### src/rtl/ps2_key_pkg.sv
// Shared constants, parser states, event record and scancode-to-keycode map
// for the PS/2 key event decoder.
package ps2_key_pkg;

   localparam logic [7:0] SC_E0     = 8'hE0;
   localparam logic [7:0] SC_E1     = 8'hE1;
   localparam logic [7:0] SC_F0     = 8'hF0;
   localparam logic [7:0] SC_BAT    = 8'hAA;
   localparam logic [7:0] SC_ACK    = 8'hFA;
   localparam logic [7:0] SC_RESEND = 8'hFE;
   localparam logic [7:0] SC_ERR0   = 8'h00;
   localparam logic [7:0] SC_ERR1   = 8'hFF;

   localparam logic [7:0] KEY_SPACE = 8'd36;
   localparam logic [7:0] KEY_BKSP  = 8'd37;
   localparam logic [7:0] KEY_DOT   = 8'd38;
   localparam logic [7:0] KEY_ENTER = 8'd98;
   localparam logic [7:0] KEY_DOWN  = 8'd99;
   localparam logic [7:0] KEY_UP    = 8'd100;
   localparam logic [7:0] KEY_NONE  = 8'd255;

   typedef enum logic [2:0] {
      ST_IDLE,
      ST_EXT,
      ST_BRK,
      ST_EXT_BRK,
      ST_PAUSE
   } parse_state_t;

   typedef struct packed {
      logic [7:0] code;
      logic       brk;
      logic       ext;
      logic [7:0] raw;
   } key_evt_t;

   function automatic logic is_ignored(input logic [7:0] b);
      return (b == SC_BAT) || (b == SC_ACK) || (b == SC_RESEND) ||
             (b == SC_ERR0) || (b == SC_ERR1);
   endfunction

   function automatic logic [7:0] map_scancode(input logic [7:0] sc);
      logic [7:0] k;
      case (sc)
         8'h45: k = 8'd0;
         8'h16: k = 8'd1;
         8'h1E: k = 8'd2;
         8'h26: k = 8'd3;
         8'h25: k = 8'd4;
         8'h2E: k = 8'd5;
         8'h36: k = 8'd6;
         8'h3D: k = 8'd7;
         8'h3E: k = 8'd8;
         8'h46: k = 8'd9;
         8'h1C: k = 8'd10;
         8'h32: k = 8'd11;
         8'h21: k = 8'd12;
         8'h23: k = 8'd13;
         8'h24: k = 8'd14;
         8'h2B: k = 8'd15;
         8'h34: k = 8'd16;
         8'h33: k = 8'd17;
         8'h43: k = 8'd18;
         8'h3B: k = 8'd19;
         8'h42: k = 8'd20;
         8'h4B: k = 8'd21;
         8'h3A: k = 8'd22;
         8'h31: k = 8'd23;
         8'h44: k = 8'd24;
         8'h4D: k = 8'd25;
         8'h15: k = 8'd26;
         8'h2D: k = 8'd27;
         8'h1B: k = 8'd28;
         8'h2C: k = 8'd29;
         8'h3C: k = 8'd30;
         8'h2A: k = 8'd31;
         8'h1D: k = 8'd32;
         8'h22: k = 8'd33;
         8'h35: k = 8'd34;
         8'h1A: k = 8'd35;
         8'h29: k = KEY_SPACE;
         8'h66: k = KEY_BKSP;
         8'h49: k = KEY_DOT;
         8'h5A: k = KEY_ENTER;
         8'h72: k = KEY_DOWN;
         8'h75: k = KEY_UP;
         default: k = KEY_NONE;
      endcase
      return k;
   endfunction

endpackage

### src/rtl/ps2_event_fifo.sv
// Synchronous FIFO; a push into a full FIFO succeeds only alongside a pop.
// The head reads as zero while empty.
module ps2_event_fifo #(
   parameter int WIDTH = 18,
   parameter int DEPTH = 8
) (
   input  logic                     clk,
   input  logic                     rst_n,
   input  logic                     push,
   input  logic [WIDTH-1:0]         din,
   input  logic                     pop,
   output logic [WIDTH-1:0]         dout,
   output logic [$clog2(DEPTH):0]   count,
   output logic                     full,
   output logic                     empty
);

   localparam int AW = $clog2(DEPTH);

   logic [WIDTH-1:0] mem [DEPTH];
   logic [AW-1:0]    wr_q;
   logic [AW-1:0]    rd_q;
   logic [AW:0]      cnt_q;
   logic             do_push;
   logic             do_pop;

   assign empty   = (cnt_q == '0);
   assign full    = (cnt_q == (AW+1)'(DEPTH));
   assign do_pop  = pop && !empty;
   assign do_push = push && (!full || do_pop);
   assign count   = cnt_q;
   assign dout    = empty ? '0 : mem[rd_q];

   always_ff @(posedge clk) begin
      if (do_push) mem[wr_q] <= din;
   end

   always_ff @(posedge clk or negedge rst_n) begin
      if (!rst_n) begin
         wr_q  <= '0;
         rd_q  <= '0;
         cnt_q <= '0;
      end else begin
         if (do_push) wr_q <= wr_q + AW'(1);
         if (do_pop)  rd_q <= rd_q + AW'(1);
         cnt_q <= cnt_q + (AW+1)'(do_push) - (AW+1)'(do_pop);
      end
   end

endmodule

### src/rtl/ps2_key_event_decoder.sv
// PS/2 set-2 byte stream parser with held-key map and buffered key events
// delivered over a valid/ready handshake.
module ps2_key_event_decoder
   import ps2_key_pkg::*;
#(
   parameter int FIFO_DEPTH      = 8,
   parameter int EMIT_RELEASE    = 1,
   parameter int SUPPRESS_REPEAT = 1
) (
   input  logic                         CLOCK_50,
   input  logic                         resetn,
   input  logic [7:0]                   received_data,
   input  logic                         received_data_en,
   output logic                         evt_valid,
   input  logic                         evt_ready,
   output logic [7:0]                   evt_code,
   output logic                         evt_release,
   output logic                         evt_extended,
   output logic [7:0]                   evt_raw,
   output logic [127:0]                 key_held,
   output logic [$clog2(FIFO_DEPTH):0]  fifo_count,
   output logic                         overflow
);

   parse_state_t state_q, state_d;
   logic [2:0]   skip_q, skip_d;
   logic         done, rel, ext;
   logic [7:0]   code;
   logic         tracked, is_held, push;
   logic [127:0] held_q;
   logic         ovf_q;
   logic         full, empty;
   key_evt_t     evt_in, head;

   always_comb begin
      state_d = state_q;
      skip_d  = skip_q;
      done    = 1'b0;
      rel     = 1'b0;
      ext     = 1'b0;
      if (received_data_en) begin
         unique case (state_q)
            ST_IDLE: begin
               if (received_data == SC_E0) state_d = ST_EXT;
               else if (received_data == SC_F0) state_d = ST_BRK;
               else if (received_data == SC_E1) begin
                  state_d = ST_PAUSE;
                  skip_d  = 3'd7;
               end else if (!is_ignored(received_data)) done = 1'b1;
            end
            ST_EXT: begin
               if (received_data == SC_F0) state_d = ST_EXT_BRK;
               else if (received_data != SC_E0) begin
                  done    = 1'b1;
                  ext     = 1'b1;
                  state_d = ST_IDLE;
               end
            end
            ST_BRK: begin
               done    = 1'b1;
               rel     = 1'b1;
               state_d = ST_IDLE;
            end
            ST_EXT_BRK: begin
               done    = 1'b1;
               rel     = 1'b1;
               ext     = 1'b1;
               state_d = ST_IDLE;
            end
            ST_PAUSE: begin
               skip_d = skip_q - 3'd1;
               if (skip_q == 3'd1) state_d = ST_IDLE;
            end
            default: state_d = ST_IDLE;
         endcase
      end
   end

   // Filtering: repeats of held keys and (optionally) breaks never reach the FIFO.
   assign code    = map_scancode(received_data);
   assign tracked = !code[7];
   assign is_held = tracked && held_q[code[6:0]];
   assign push    = done && (rel ? (EMIT_RELEASE != 0)
                                 : !((SUPPRESS_REPEAT != 0) && is_held));

   assign evt_in.code = code;
   assign evt_in.brk  = rel;
   assign evt_in.ext  = ext;
   assign evt_in.raw  = received_data;

   always_ff @(posedge CLOCK_50 or negedge resetn) begin
      if (!resetn) begin
         state_q <= ST_IDLE;
         skip_q  <= 3'd0;
         held_q  <= '0;
         ovf_q   <= 1'b0;
      end else begin
         state_q <= state_d;
         skip_q  <= skip_d;
         if (done && tracked) held_q[code[6:0]] <= !rel;
         if (push && full && !evt_ready) ovf_q <= 1'b1;
      end
   end

   ps2_event_fifo #(
      .WIDTH ($bits(key_evt_t)),
      .DEPTH (FIFO_DEPTH)
   ) u_fifo (
      .clk   (CLOCK_50),
      .rst_n (resetn),
      .push  (push),
      .din   (evt_in),
      .pop   (evt_ready),
      .dout  (head),
      .count (fifo_count),
      .full  (full),
      .empty (empty)
   );

   assign evt_valid    = !empty;
   assign evt_code     = head.code;
   assign evt_release  = head.brk;
   assign evt_extended = head.ext;
   assign evt_raw      = head.raw;
   assign key_held     = held_q;
   assign overflow     = ovf_q;

endmodule

### config.mk
export PLATFORM = asap7
export DESIGN_NAME = ps2_key_event_decoder
export DESIGN_NICKNAME = d
export VERILOG_FILES = /design/src/rtl/ps2_key_pkg.sv /design/src/rtl/ps2_event_fifo.sv /design/src/rtl/ps2_key_event_decoder.sv
export SDC_FILE = /design/constraint.sdc
export NUM_CORES = 1
export LEC_CHECK = 0
export BUFFER_PORTS_ARGS = -buffer_cell BUFx2_ASAP7_75t_R
export CAP_MARGIN = 20
export CORE_ASPECT_RATIO = 0.75
export CORE_MARGIN = 1.2
export CORE_UTILIZATION = 40
export CORNER = BC
export CTS_CLUSTER_DIAMETER = 5
export DETAILED_ROUTE_END_ITERATION = 16
export MAX_ROUTING_LAYER = M5
export PLACE_DENSITY_LB_ADDON = 0.12
export SYNTH_ARGS = -nofsm -noshare
export SYNTH_HDL_FRONTEND = slang
export SYNTH_SLANG_ARGS = --single-unit
### constraint.sdc
# times in ps, capacitances in fF
create_clock -name CLOCK_50 -period 610 [get_ports CLOCK_50]
set_input_delay 122 -clock CLOCK_50 [delete_from_list [all_inputs] [get_ports CLOCK_50]]
set_output_delay 122 -clock CLOCK_50 [all_outputs]
set_load 1 [all_outputs]
Yosys cells after proc, flatten, opt, wreduce, memory -nomap -nowiden --
Memories as Yosys holds them, arrays and structs flattened. Index checks and enable logic that the tools add are counted.
Storage, ports and cells: flip-flop bits (word level) 145, bits in latches 0, RAM bits 144, ROM bits 1024, input bits 12, output and inout bits 152, logic and storage cells 95, memories kept 2
Operators by class: add/sub/neg operators 5, multiply operators 0, divide/modulo/power cells 0, order comparisons 2, eq/ne operators 20, shift operators 0, muxes and demuxes 33, bitwise gates (word level) 0, reduce and logical (&&, ||, !) cells 26
Memory list:
- (name not given) | depth 128, bits a word 8, read ports 1, clocked after memory_dff 0, wr ports 0, line ps2_key_pkg.sv:44 | case (sc)
- u_fifo.mem | depth 8, bits a word 18, read ports 1, clocked after memory_dff 0, wr ports 1, line ps2_event_fifo.sv:20 | logic [WIDTH-1:0] mem [DEPTH];
Operators with widths (number):
- bitwise mux 128 bit | 1
- equality test 8 bit (second input constant) | 7
- two-way mux 3 bit | 9
- two-way mux 18 bit | 1
- two-way mux 1 bit | 15
- one-hot mux 3 bit (3 select lines) | 1
- logical AND 1 bit | 8
- zero test 8 bit | 1
- less-than comparator 7 x 8 -> 1 bit (second input constant) | 1
- two-way mux 8 bit | 1
- inequality test 2 bit (second input constant) | 4
- inequality test 8 bit (second input constant) | 1
- binary-select mux 1 bit (select 7 bit) | 1
- demux 1 bit (select 7 bit) | 1
- greater-or-equal comparator 7 x 1 -> 1 bit (second input constant) | 1
- adder 3 x 1 -> 3 bit (second input constant) | 2
- equality test 3 x 1 -> 1 bit (second input constant) | 2
- equality test 3 x 2 -> 1 bit (second input constant) | 2
- zero test 1 bit | 6
- one-hot mux 3 bit (2 select lines) | 1
- logical OR 1 bit | 5
- AND reduction 5 bit | 1
- adder 4 x 1 -> 4 bit | 1
- equality test 4 bit (second input constant) | 1
- 12 further kinds | 12

Longest topological paths before layout --
Gate-level depths: netlist of the first run.
word-level depth 15, mapped depth 18, depth with buffers taken out 14

By module --
Synthesis of the first run repeated with hierarchy kept, for this count alone.
Unflattened totals: cell total of the unflattened synthesis 1477, area, all modules 182.279 um2
Modules (own cells, without submodules):
- ps2_event_fifo | instances 1, cells each 832, area an instance 109.889 um2, sequential area each 45.781 um2
- ps2_key_event_decoder | instances 1, cells each 645, area an instance 72.390 um2, sequential area each 18.575 um2

Worst setup path before layout of the first run --
OpenSTA, ideal clock, no wires.
kind input port to flip-flop, start in received_data[3], end reg u_fifo.cnt_q[2] (netlist: u_fifo.count[2]), setup time 14.7 ps, data arrival time 469.9 ps, data required time 595.3 ps, path slack 125.4 ps, stages on the path 17, buffers on the path 4, cells stage by stage BUFx3 -> BUFx4f -> NOR2x1 -> OA211x2 -> AO21x1 -> OR4x2 -> BUFx4f -> AO21x1 -> AO33x2 -> OR4x1 -> NAND3x1 -> AO31x2 -> BUFx3 -> AND2x2 -> NAND2x1 -> FAx1 -> XNOR2x2
Between the ends: longest elaborated chain between the ends 15, elaborated cells between the ends (all ways) 33, those cells by class add/sub (2); eq/ne (8); mux (12); reduce/logical (10); memory (1)
RTL lines:
- start: declaration | line ps2_key_event_decoder.sv:12 | input logic [7:0] received_data,
- parallel branches: the longest is 11 deep, another holds memory read (128 x 8 bit)
- logical AND 1 bit (*) | line ps2_key_event_decoder.sv:83 | assign push = done && (rel ? (EMIT_RELEASE != 0)
- logical AND 1 bit (*) | line ps2_event_fifo.sv:30 | assign do_push = push && (!full || do_pop);
- adder 4 x 1 -> 4 bit (*) | line ps2_event_fifo.sv:46 | cnt_q <= cnt_q + (AW+1)'(do_push) - (AW+1)'(do_pop);
- subtractor 4 x 1 -> 4 bit (*) | line ps2_event_fifo.sv:46
- end signal: assignment | line ps2_event_fifo.sv:46
- end: declaration | line ps2_event_fifo.sv:23 | logic [AW:0] cnt_q;
Mark *: on every way between the ends. The select of a mux whose other input is x is not followed. A chain may end at the register's enable or synchronous reset.

Worst setup path in the final report of the first run --
start in received_data[1], end mem u_fifo.mem[1][0]
Between the ends: longest elaborated chain between the ends 15, elaborated cells between the ends (all ways) 33, those cells by class eq/ne (8); mux (14); reduce/logical (10); memory (1)
RTL lines:
- parallel branches: the longest is 11 deep, another holds memory read (128 x 8 bit)
- logical AND 1 bit (*) | line ps2_key_event_decoder.sv:83
- logical AND 1 bit (*) | line ps2_event_fifo.sv:30
- two-way mux 1 bit (*) | line ps2_event_fifo.sv:35 | if (do_push) mem[wr_q] <= din;
- two-way mux 1 bit (implied by the code) (*) | line ps2_event_fifo.sv:35
- end: declaration | line ps2_event_fifo.sv:20
Marks and branches as above.

==> flow_summary.json, run 1 <==
{
  "path_common_cell": "OR4x1",
  "cpPeakStageDelay_ps": 46,
  "yosys.area.top_type_share_pct": 23.2,
  "yosysMostFrequentCell": "BUFx2",
  "dpl.hpwl_mm": 3.05,
  "period_share_pct": 83.3,
  "synthFlopType": "DFFHQNx1",
  "yosys-top-cells-count": "BUFx2, AND3x1, INVx1",
  "post-route-drc-count": 0,
  "ys_types": 44,
  "drt-m2-wl_mm": 2.07,
  "cpLargestDelayFamily": "simple AND/OR/NAND/NOR gates",
  "worstSetupPathType": "in2reg",
  "core_area_sq_um": 443,
  "wl_m4_um": 333,
  "drt-pass1-iter-count": 4,
  "grt-ovfl-total": 0,
  "postRouteAntennaNets": 0,
  "postLayoutCellArea_sq_um": 196,
  "routed-via-count": 13500,
  "grt_setup_unrepaired": "false",
  "cts_made_buffers": 29,
  "hold_path_class": "reg2reg",
  "clock_skew_ps": 9.79,
  "holdBufCountCts": 0,
  "routed-wl-m3_mm": 2.11,
  "num_antenna_cells": 0,
  "die_height_um": 20.8,
  "rows": 67,
  "num_io_pins": 164,
  "powerDensity_mw_per_mm2": 15400,
  "first_iter_violations": 339,
  "cts-root-buf": "BUFx8",
  "nNetsFinal": 1570,
  "ys_warn_count": 1,
  "p_leak_nw": 122,
  "cts_tree": "built",
  "synthCells": 1493,
  "synth_area_leaders": "DFFHQNx1, DFFASRHQNx1, AND3x1",
  "cp_slowest_cell": "INVx1",
  "grt_max_degree": 100,
  "synth_area_leader_cell": "DFFHQNx1",
  "status": "complete, no violations",
  "die-area_sq_um": 561,
  "crit_arrival_ps": 566,
  "async_flop_share_pct": 29.1,
  "post-cts-setup-buffers": 0,
  "tightestPinTransition_ps": 204,
  "critical_path_required_ps": 668,
  "timing.setup.tns_ps": 0,
  "cts.sinks": 203,
  "relSlewSlack_pct": 36.3,
  "cts_buffer_depth": 3,
  "cp_cell_sequence": "BUFx2 -> INVx1 -> OA21x2 -> OR4x1 -> OA211x2 -> OR2x2 -> AND2x2 -> AO33x2 -> OR4x1 -> NAND3x1 -> AO31x2 -> BUFx6f -> AND3x1 -> AO21x1",
  "area_growth_pct": 8.48,
  "gp_congestion": 0.620,
  "peakVddDrop_mv": 5.95,
  "path_buf_inv": 3,
  "max-cap-violations": 0,
  "gr-usage-all-layers_pct": 12.6,
  "fillers": 2336,
  "period_minus_slack_ps": 508,
  "grt_first_pass_wirelength_mm": 6.93,
  "port_buffers": 77,
  "drive_gt1_share_pct": 25.5,
  "place_area_sq_um": 182,
  "syn_avg_cell_area_sq_um": 0.121,
  "worst_setup_path_end_kind": "flop",
  "detail_route.vias_per_cell": 7.86,
  "cts_resized": 0,
  "start_util_pct": 40.8,
  "clk_pin_slew_ps": 10,
  "critical_path.startpoint_type": "input port",
  "slew_viol_final": 0,
  "final-hold-violation-count": 0,
  "fmax_mhz": 1970,
  "routed_wl_mm": 4.67,
  "seqCellArea_sq_um": 64.4,
  "synth_area_sq_um": 181,
  "power_mw": 3.03,
  "fin_util_pct": 44.3,
  "clock_latency_ps": 74,
  "ys_seq_area_share_pct": 35.6,
  "critPathMaxFanout": 53,
  "avgRoutedWirePerCell_um": 2.73,
  "setup_viol": 0,
  "grt_pass1_vias": 11900,
  "synth_seq_cells": 203,
  "htreeDepth": 1,
  "multi_input_area_sq_um": 92.5,
  "die_width_um": 26.9
}
cell usage in the layout, fill, tap and decap left out, types with 59 or more instances in the layout:
cell	n
OA211x2	86
TIELOx1	86
INVx1	145
TIEHIx1	59
DFFHQNx1	144
BUFx2	78
OR3x1	95
AO21x1	133
AOI21x1	93
DFFASRHQNx1	59
NAND2x1	101
AND3x1	148
report_power, final:
part           switching [mW]  internal [mW]  total [mW]
registers               0.133          0.818       0.951
logic                   0.644          0.594        1.24
clock network           0.286          0.552       0.839
path summary, 6_finish.rpt:
path	start	slack, ps	depth (start not counted)	end
setup / recovery	received_data[1]	102	14	u_fifo.mem[1][0]
hold / removal	u_fifo.mem[5][17]	36	1	u_fifo.mem[5][17]
setup reg to reg	state_q[2]	253	8	u_fifo.mem[3][12]
hold reg to reg	u_fifo.mem[5][17]	36	1	u_fifo.mem[5][17]
max in group asynchronous	resetn	470	2	u_fifo.count[3]
min in group asynchronous	resetn	76	2	key_held[23]
registers in the layout (all words and copies together) (netlist names):
signal,flops
overflow,1
key_held,42
u_fifo.mem,144
state_q,3
u_fifo.wr_q,3
u_fifo.rd_q,3
u_fifo.count,4
skip_q,3
per-layer routing:
layer,track usage (%),part of all wire [%]
M2,25.4,44
M4,1.79,7.1
M6,-,0
M7,-,0
M3,18.4,45
M5,1.80,3.2
logic make-up after synthesis:
family | after synthesis | share of synthesized area (%)
DFF | 203 | 35.6
other | 2 | 0.0484
xor gates and xnor gates | 12 | 1.06
adders and majority gates | 1 | 0.113
and+or+nand+nor | 480 | 23.8
buffers and inverters | 359 | 13.2
AOI/OAI and AO/OA | 436 | 26.2
stage by stage:
| stage | std cells | setup WS, ps | hold WS, ps |
|---|---|---|---|
| global route | 1713 | 96.0 | 37.3 |
| CTS | 1713 | 114 | 36.5 |
| finish | 1713 | 102 | 36.0 |
| detailed placement | 1660 | 39.5 | 36.3 |
| global placement | 1660 | 39.2 | 35.9 |
| floorplan | 1636 | 125 | 35.2 |
layout make-up:
type / count / share of cell area [%]
multi-input cells: 929 / 47.2
flip-flops and latches: 203 / 32.8
clock buffers: 38 / 5.81
repair buffers: 101 / 4.20
inverters: 148 / 3.33
tie cells: 145 / 3.23
well taps: 134 / 1.99
clock inverters: 15 / 1.45
Note: power is estimated with default switching activity, not from simulation.
==> run 2, diff against run 1 <==
==> constraint.sdc (replaced) <==
# times in ps, capacitances in fF
create_clock -name CLOCK_50 -period 480 [get_ports CLOCK_50]
set_input_delay 96 -clock CLOCK_50 [delete_from_list [all_inputs] [get_ports CLOCK_50]]
set_output_delay 96 -clock CLOCK_50 [all_outputs]
set_load 1 [all_outputs]
==> run 2 against run 1 <==
- global-route usage shrank 0.19 points
- first-iteration DRC count fell by 4.4%
- combinational power up 29%
- count of clock-buffer cells in the layout increased by 8
- non-clock buffer count is 60 higher
- highest routed layer unchanged
==> flow_summary.json, run 2 (synthesis gave the netlist of run 1 again) <==
{
  "status": "complete, no violations",
  "gr-max-usage-layer": "M2",
  "cpPeakStageDelay_ps": 82,
  "critical_path.startpoint_type": "flop",
  "routed_wl_mm": 4.62,
  "hold_path_class": "reg2reg",
  "die_width_um": 26.9,
  "gp_congestion": 0.627,
  "worstSetupPathType": "reg2out",
  "worst_setup_path_end_kind": "output pin",
  "cts_buffer_depth": 3,
  "cts-root-buf": "BUFx8",
  "fillers": 2281,
  "peakVddDrop_mv": 6.60,
  "rows": 67,
  "first_iter_violations": 324,
  "final-hold-violation-count": 0,
  "grt_max_degree": 72,
  "period_share_pct": 87.5,
  "die_height_um": 20.8,
  "slew_viol_final": 0,
  "drive_gt1_share_pct": 28.1,
  "powerDensity_mw_per_mm2": 19100,
  "period_minus_slack_ps": 420,
  "grt_setup_unrepaired": "false",
  "grt_first_pass_wirelength_mm": 6.83,
  "use_m4_pct": 1.65,
  "max-cap-violations": 0,
  "fmax_mhz": 2380,
  "nNetsFinal": 1629,
  "fin_util_pct": 45.3,
  "cts_made_buffers": 28,
  "drt-pass1-iter-count": 4,
  "p_leak_nw": 128,
  "final_common_cell": "AND3x1",
  "use_m3_pct": 18.1,
  "htreeDepth": 1,
  "dpl.hpwl_mm": 3.26,
  "cts.sinks": 203,
  "avgRoutedWirePerCell_um": 2.61,
  "routed-via-count": 13500,
  "stdcell_count": 1772,
  "post-route-drc-count": 0,
  "area_growth_pct": 11.0,
  "crit_arrival_ps": 324,
  "gr-usage-all-layers_pct": 12.5,
  "critPathMaxFanout": 31,
  "clock_latency_ps": 73,
  "final_cell_mix": "AND3x1, INVx1, DFFHQNx1",
  "largest_register": "u_fifo.mem",
  "timing.setup.tns_ps": 0,
  "grt-ovfl-total": 0,
  "num_antenna_cells": 0,
  "cts_tree": "built",
  "num_io_pins": 164,
  "critical_path_required_ps": 384,
  "path_buf_inv": 2,
  "place_inst": 1720,
  "setup_viol": 0,
  "cts_resized": 0,
  "grt_pass1_vias": 11900,
  "die-area_sq_um": 561,
  "clk_pin_slew_ps": 9,
  "detail_route.vias_per_cell": 7.64,
  "cp_slowest_cell": "DFFASRHQNx1",
  "cpLargestDelayFamily": "flip-flops",
  "post-cts-setup-buffers": 0,
  "port_buffers": 77,
  "power_mw": 3.84,
  "clock_skew_ps": 7.94,
  "tightestPinTransition_ps": 217,
  "holdBufCountCts": 0,
  "largest_reg_flops": 144,
  "postRouteAntennaNets": 0,
  "start_util_pct": 40.8,
  "m2_usage_pct": 25.0,
  "path_common_cell": "OA211x2",
  "core_area_sq_um": 443,
  "relSlewSlack_pct": 32.1,
  "cp_cell_sequence": "BUFx3 -> OA211x2 -> OR3x1 -> OA211x2 -> BUFx2"
}
run 2: changes by cell type in the layout (fill, tap and decap cells not counted), sizes merged:
| cell | before | now |
|---|---|---|
| CKINVDC | 6 | 0 |
| INV | 157 | 154 |
| BUF | 139 | 207 |
run 2: final cells by class:
type	count	area, sq um	area share [%]
tap	134	3.91	1.95
clock inverter	6	0.569	0.283
sequential	203	64.4	32.1
timing repair buffer	161	14.5	7.25
inverter	148	6.53	3.26
tie	145	6.34	3.16
multi-input combinational	929	92.5	46.1
clock buffer	46	11.9	5.93
run 2: worst paths after layout:
path	endpoint	cells past startpoint	slack [ps]	start
worst max-delay path	evt_code[5]	5	60	u_fifo.rd_q[1]
worst min-delay path	u_fifo.mem[6][12]	1	37	u_fifo.mem[6][12]
worst max register to register	u_fifo.mem[1][12]	5	170	u_fifo.count[1]
worst min register to register	u_fifo.mem[6][12]	1	37	u_fifo.mem[6][12]
max in group asynchronous	key_held[26]	2	357	resetn
min in group asynchronous	key_held[21]	1	44	resetn
run 2: power by group:
part / internal, mW / total, mW / switching, mW
Sequential: 1.04 / 1.22 / 0.176
Clock: 0.699 / 1.02 / 0.325
Combinational: 0.790 / 1.60 / 0.811
Total: 2.53 / 3.84 / 1.31
run 2: metrics by stage:
step	hold slack (ps)	setup slack, ps	instance area [sq um]
after global placement	36.1	5.33	188
after global routing	37.1	48.0	201
after CTS	36.8	59.3	201
after floorplan	35.2	21.4	187
after detailed placement	36.5	1.37	188
final	36.5	59.9	201
run 2: layer usage:
layer | routed length [um] | share of wire, %
M3 | 2080 | 45
M6 | 0 | 0
M5 | 159 | 3.4
M4 | 313 | 6.8
M2 | 2060 | 45
M7 | 0 | 0
==> run 3, diff against run 2 <==
--- a/config.mk
+++ b/config.mk
@@ -7,7 +7,6 @@
 export LEC_CHECK = 0
 export BUFFER_PORTS_ARGS = -buffer_cell BUFx2_ASAP7_75t_R
 export CAP_MARGIN = 20
-export CORE_ASPECT_RATIO = 0.75
 export CORE_MARGIN = 1.2
 export CORE_UTILIZATION = 40
 export CORNER = BC
==> run 3 against run 2 <==
- cell area is 1.0% lower
- power shrank 4.4%
- setup slack gained 4.2 ps
- clock power decreased by 16%
- sequential power is essentially flat
- final cell count is 1.4% higher
- count of clock-buffer cells in the layout grew 7
- register-to-register slack better by 29 ps
- sequential share of layout area increased by 0.33 points
- die area shrank 0.19%
- global-route usage increased by 0.55 points
- clock skew fell by 2.7 ps
- largest cell class unchanged
- largest power group unchanged
==> flow_summary.json, run 3 (synthesis gave the netlist of run 1 again) <==
{
  "port_buffers": 77,
  "p_int_mw": 2.36,
  "routed-via-count": 13500,
  "first_iter_violations": 311,
  "rr_worst_depth": 9,
  "clock_latency_ps": 75,
  "worstSetupPathType": "reg2out",
  "drt-pass1-iter-count": 4,
  "relSlewSlack_pct": 49.9,
  "wl_m4_um": 430,
  "holdBufCountCts": 0,
  "pwr-share-clk_pct": 23.3,
  "dpl.hpwl_mm": 3.19,
  "num_antenna_cells": 0,
  "power_frac_comb_pct": 44.1,
  "min_from": "u_fifo.mem[1][8]",
  "num_io_pins": 164,
  "routed_wl_mm": 4.76,
  "grt_max_degree": 100,
  "cts_buffer_depth": 3,
  "post-route-drc-count": 0,
  "grt-ovfl-total": 0,
  "grt_first_pass_wirelength_mm": 7.01,
  "cts.sinks": 203,
  "gp_congestion": 0.617,
  "routed-wl-m3_mm": 2.22,
  "cts-root-buf": "BUFx4",
  "fmax_mhz": 2400,
  "nNetsFinal": 1625,
  "largest_reg_flops": 144,
  "max-cap-violations": 0,
  "slew_viol_final": 0,
  "fillers": 2329,
  "gr-usage-all-layers_pct": 13.0,
  "critical_path.startpoint_type": "flop",
  "worst_setup_path_end_kind": "output pin",
  "area_growth_pct": 9.85,
  "detail_route.vias_per_cell": 7.54,
  "top_layer_used": "M5",
  "status": "complete, no violations",
  "swShare_pct": 35.7,
  "final_common_cell": "AND3x1",
  "drive_gt1_share_pct": 28.3,
  "clk_pin_slew_ps": 10,
  "grt_pass1_vias": 12100,
  "period_share_pct": 86.6,
  "crit_arrival_ps": 320,
  "rows": 78,
  "holdPathStages": 1,
  "powerDensity_mw_per_mm2": 18500,
  "start_util_pct": 40.5,
  "core_area_sq_um": 446,
  "die_height_um": 23.7,
  "hold_path_class": "reg2reg",
  "final-hold-violation-count": 0,
  "avgRoutedWirePerCell_um": 2.65,
  "final_cell_mix": "AND3x1, INVx1, DFFHQNx1",
  "cts_made_buffers": 38,
  "critPathMaxFanout": 82,
  "die-area_sq_um": 560,
  "die_width_um": 23.7,
  "post-cts-setup-buffers": 0,
  "timing.setup.tns_ps": 0,
  "critical_path_required_ps": 384,
  "seqPwrFrac_pct": 32.6,
  "r2r_slack_ps": 199,
  "htreeDepth": 2,
  "min_to": "u_fifo.mem[1][8]",
  "r2r-start": "state_q[1]",
  "period_minus_slack_ps": 416,
  "cts_tree": "built",
  "setup_viol": 0,
  "cts_resized": 0,
  "peakVddDrop_mv": 17.2,
  "p_switching_mw": 1.31,
  "clock_skew_ps": 5.21,
  "postLayoutCellArea_sq_um": 199,
  "postRouteAntennaNets": 0,
  "fin_util_pct": 44.5,
  "tightestPinTransition_ps": 160,
  "largest_register": "u_fifo.mem",
  "p_leak_nw": 123,
  "grt_setup_unrepaired": "false",
  "worstReg2RegEnd": "u_fifo.mem[1][15]",
  "place_area_sq_um": 187,
  "drt-m2-wl_mm": 1.97
}
==> run 3: how the worst max path moves through the flow <==
stage	from	end	slack [ps]
finish	u_fifo.rd_q[1]	evt_code[4]	64
detailed placement	received_data[2]	u_fifo.mem[4][11]	5
floorplan	received_data[3]	u_fifo.count[2]	21
global route	u_fifo.rd_q[1]	evt_code[4]	53
CTS	received_data[2]	u_fifo.wr_q[2]	82
global placement	received_data[2]	u_fifo.mem[4][11]	6
==> run 3: metrics by stage <==
step                      power (mW)  instances  hold slack, ps  setup slack [ps]
after floorplan                 2.58       1636            35.2              21.4
after global placement          2.83       1728            36.0              6.27
after detailed placement        2.84       1728            36.3              4.76
after CTS                       3.69       1797            36.6              82.2
after global routing            3.80       1797            37.3              52.9
final                           3.67       1797            36.4              64.1
==> run 3: power groups by stage <==
stage,Combinational [mW],Sequential [mW],Clock (mW)
2_1_floorplan,1.39,1.20,0
3_3_place_gp,1.61,1.22,0
3_5_place_dp,1.62,1.22,0
4_1_cts,1.62,1.20,0.863
5_1_grt,1.70,1.21,0.890
6_report,1.62,1.20,0.856
==> run 3: layout make-up <==
| cell class | count | area, sq um | share of cell area, % |
|---|---|---|---|
| multi-input cells | 929 | 92.5 | 46.6 |
| clock buffers | 53 | 9.48 | 4.77 |
| clock inverters | 16 | 1.92 | 0.969 |
| well taps | 156 | 4.55 | 2.29 |
| inverters | 148 | 6.53 | 3.29 |
| tie cells | 145 | 6.34 | 3.19 |
| flip-flops and latches | 203 | 64.4 | 32.4 |
| repair buffers | 147 | 12.9 | 6.50 |
==> run 3: worst max-delay path, stage by stage (launching register included) <==
cell	delay (ps)
DFFASRHQNx1	45
BUFx6f	29
OA211x2	64
OR3x1	20
OA211x2	27
BUFx2	16
==> run 3: layer usage <==
layer,track usage (%),vias to the layer above
M1,-,5093
M2,24.7,7564
M3,19.4,742
M4,2.51,145
M5,2.09,0
M6,-,0
M7,-,-
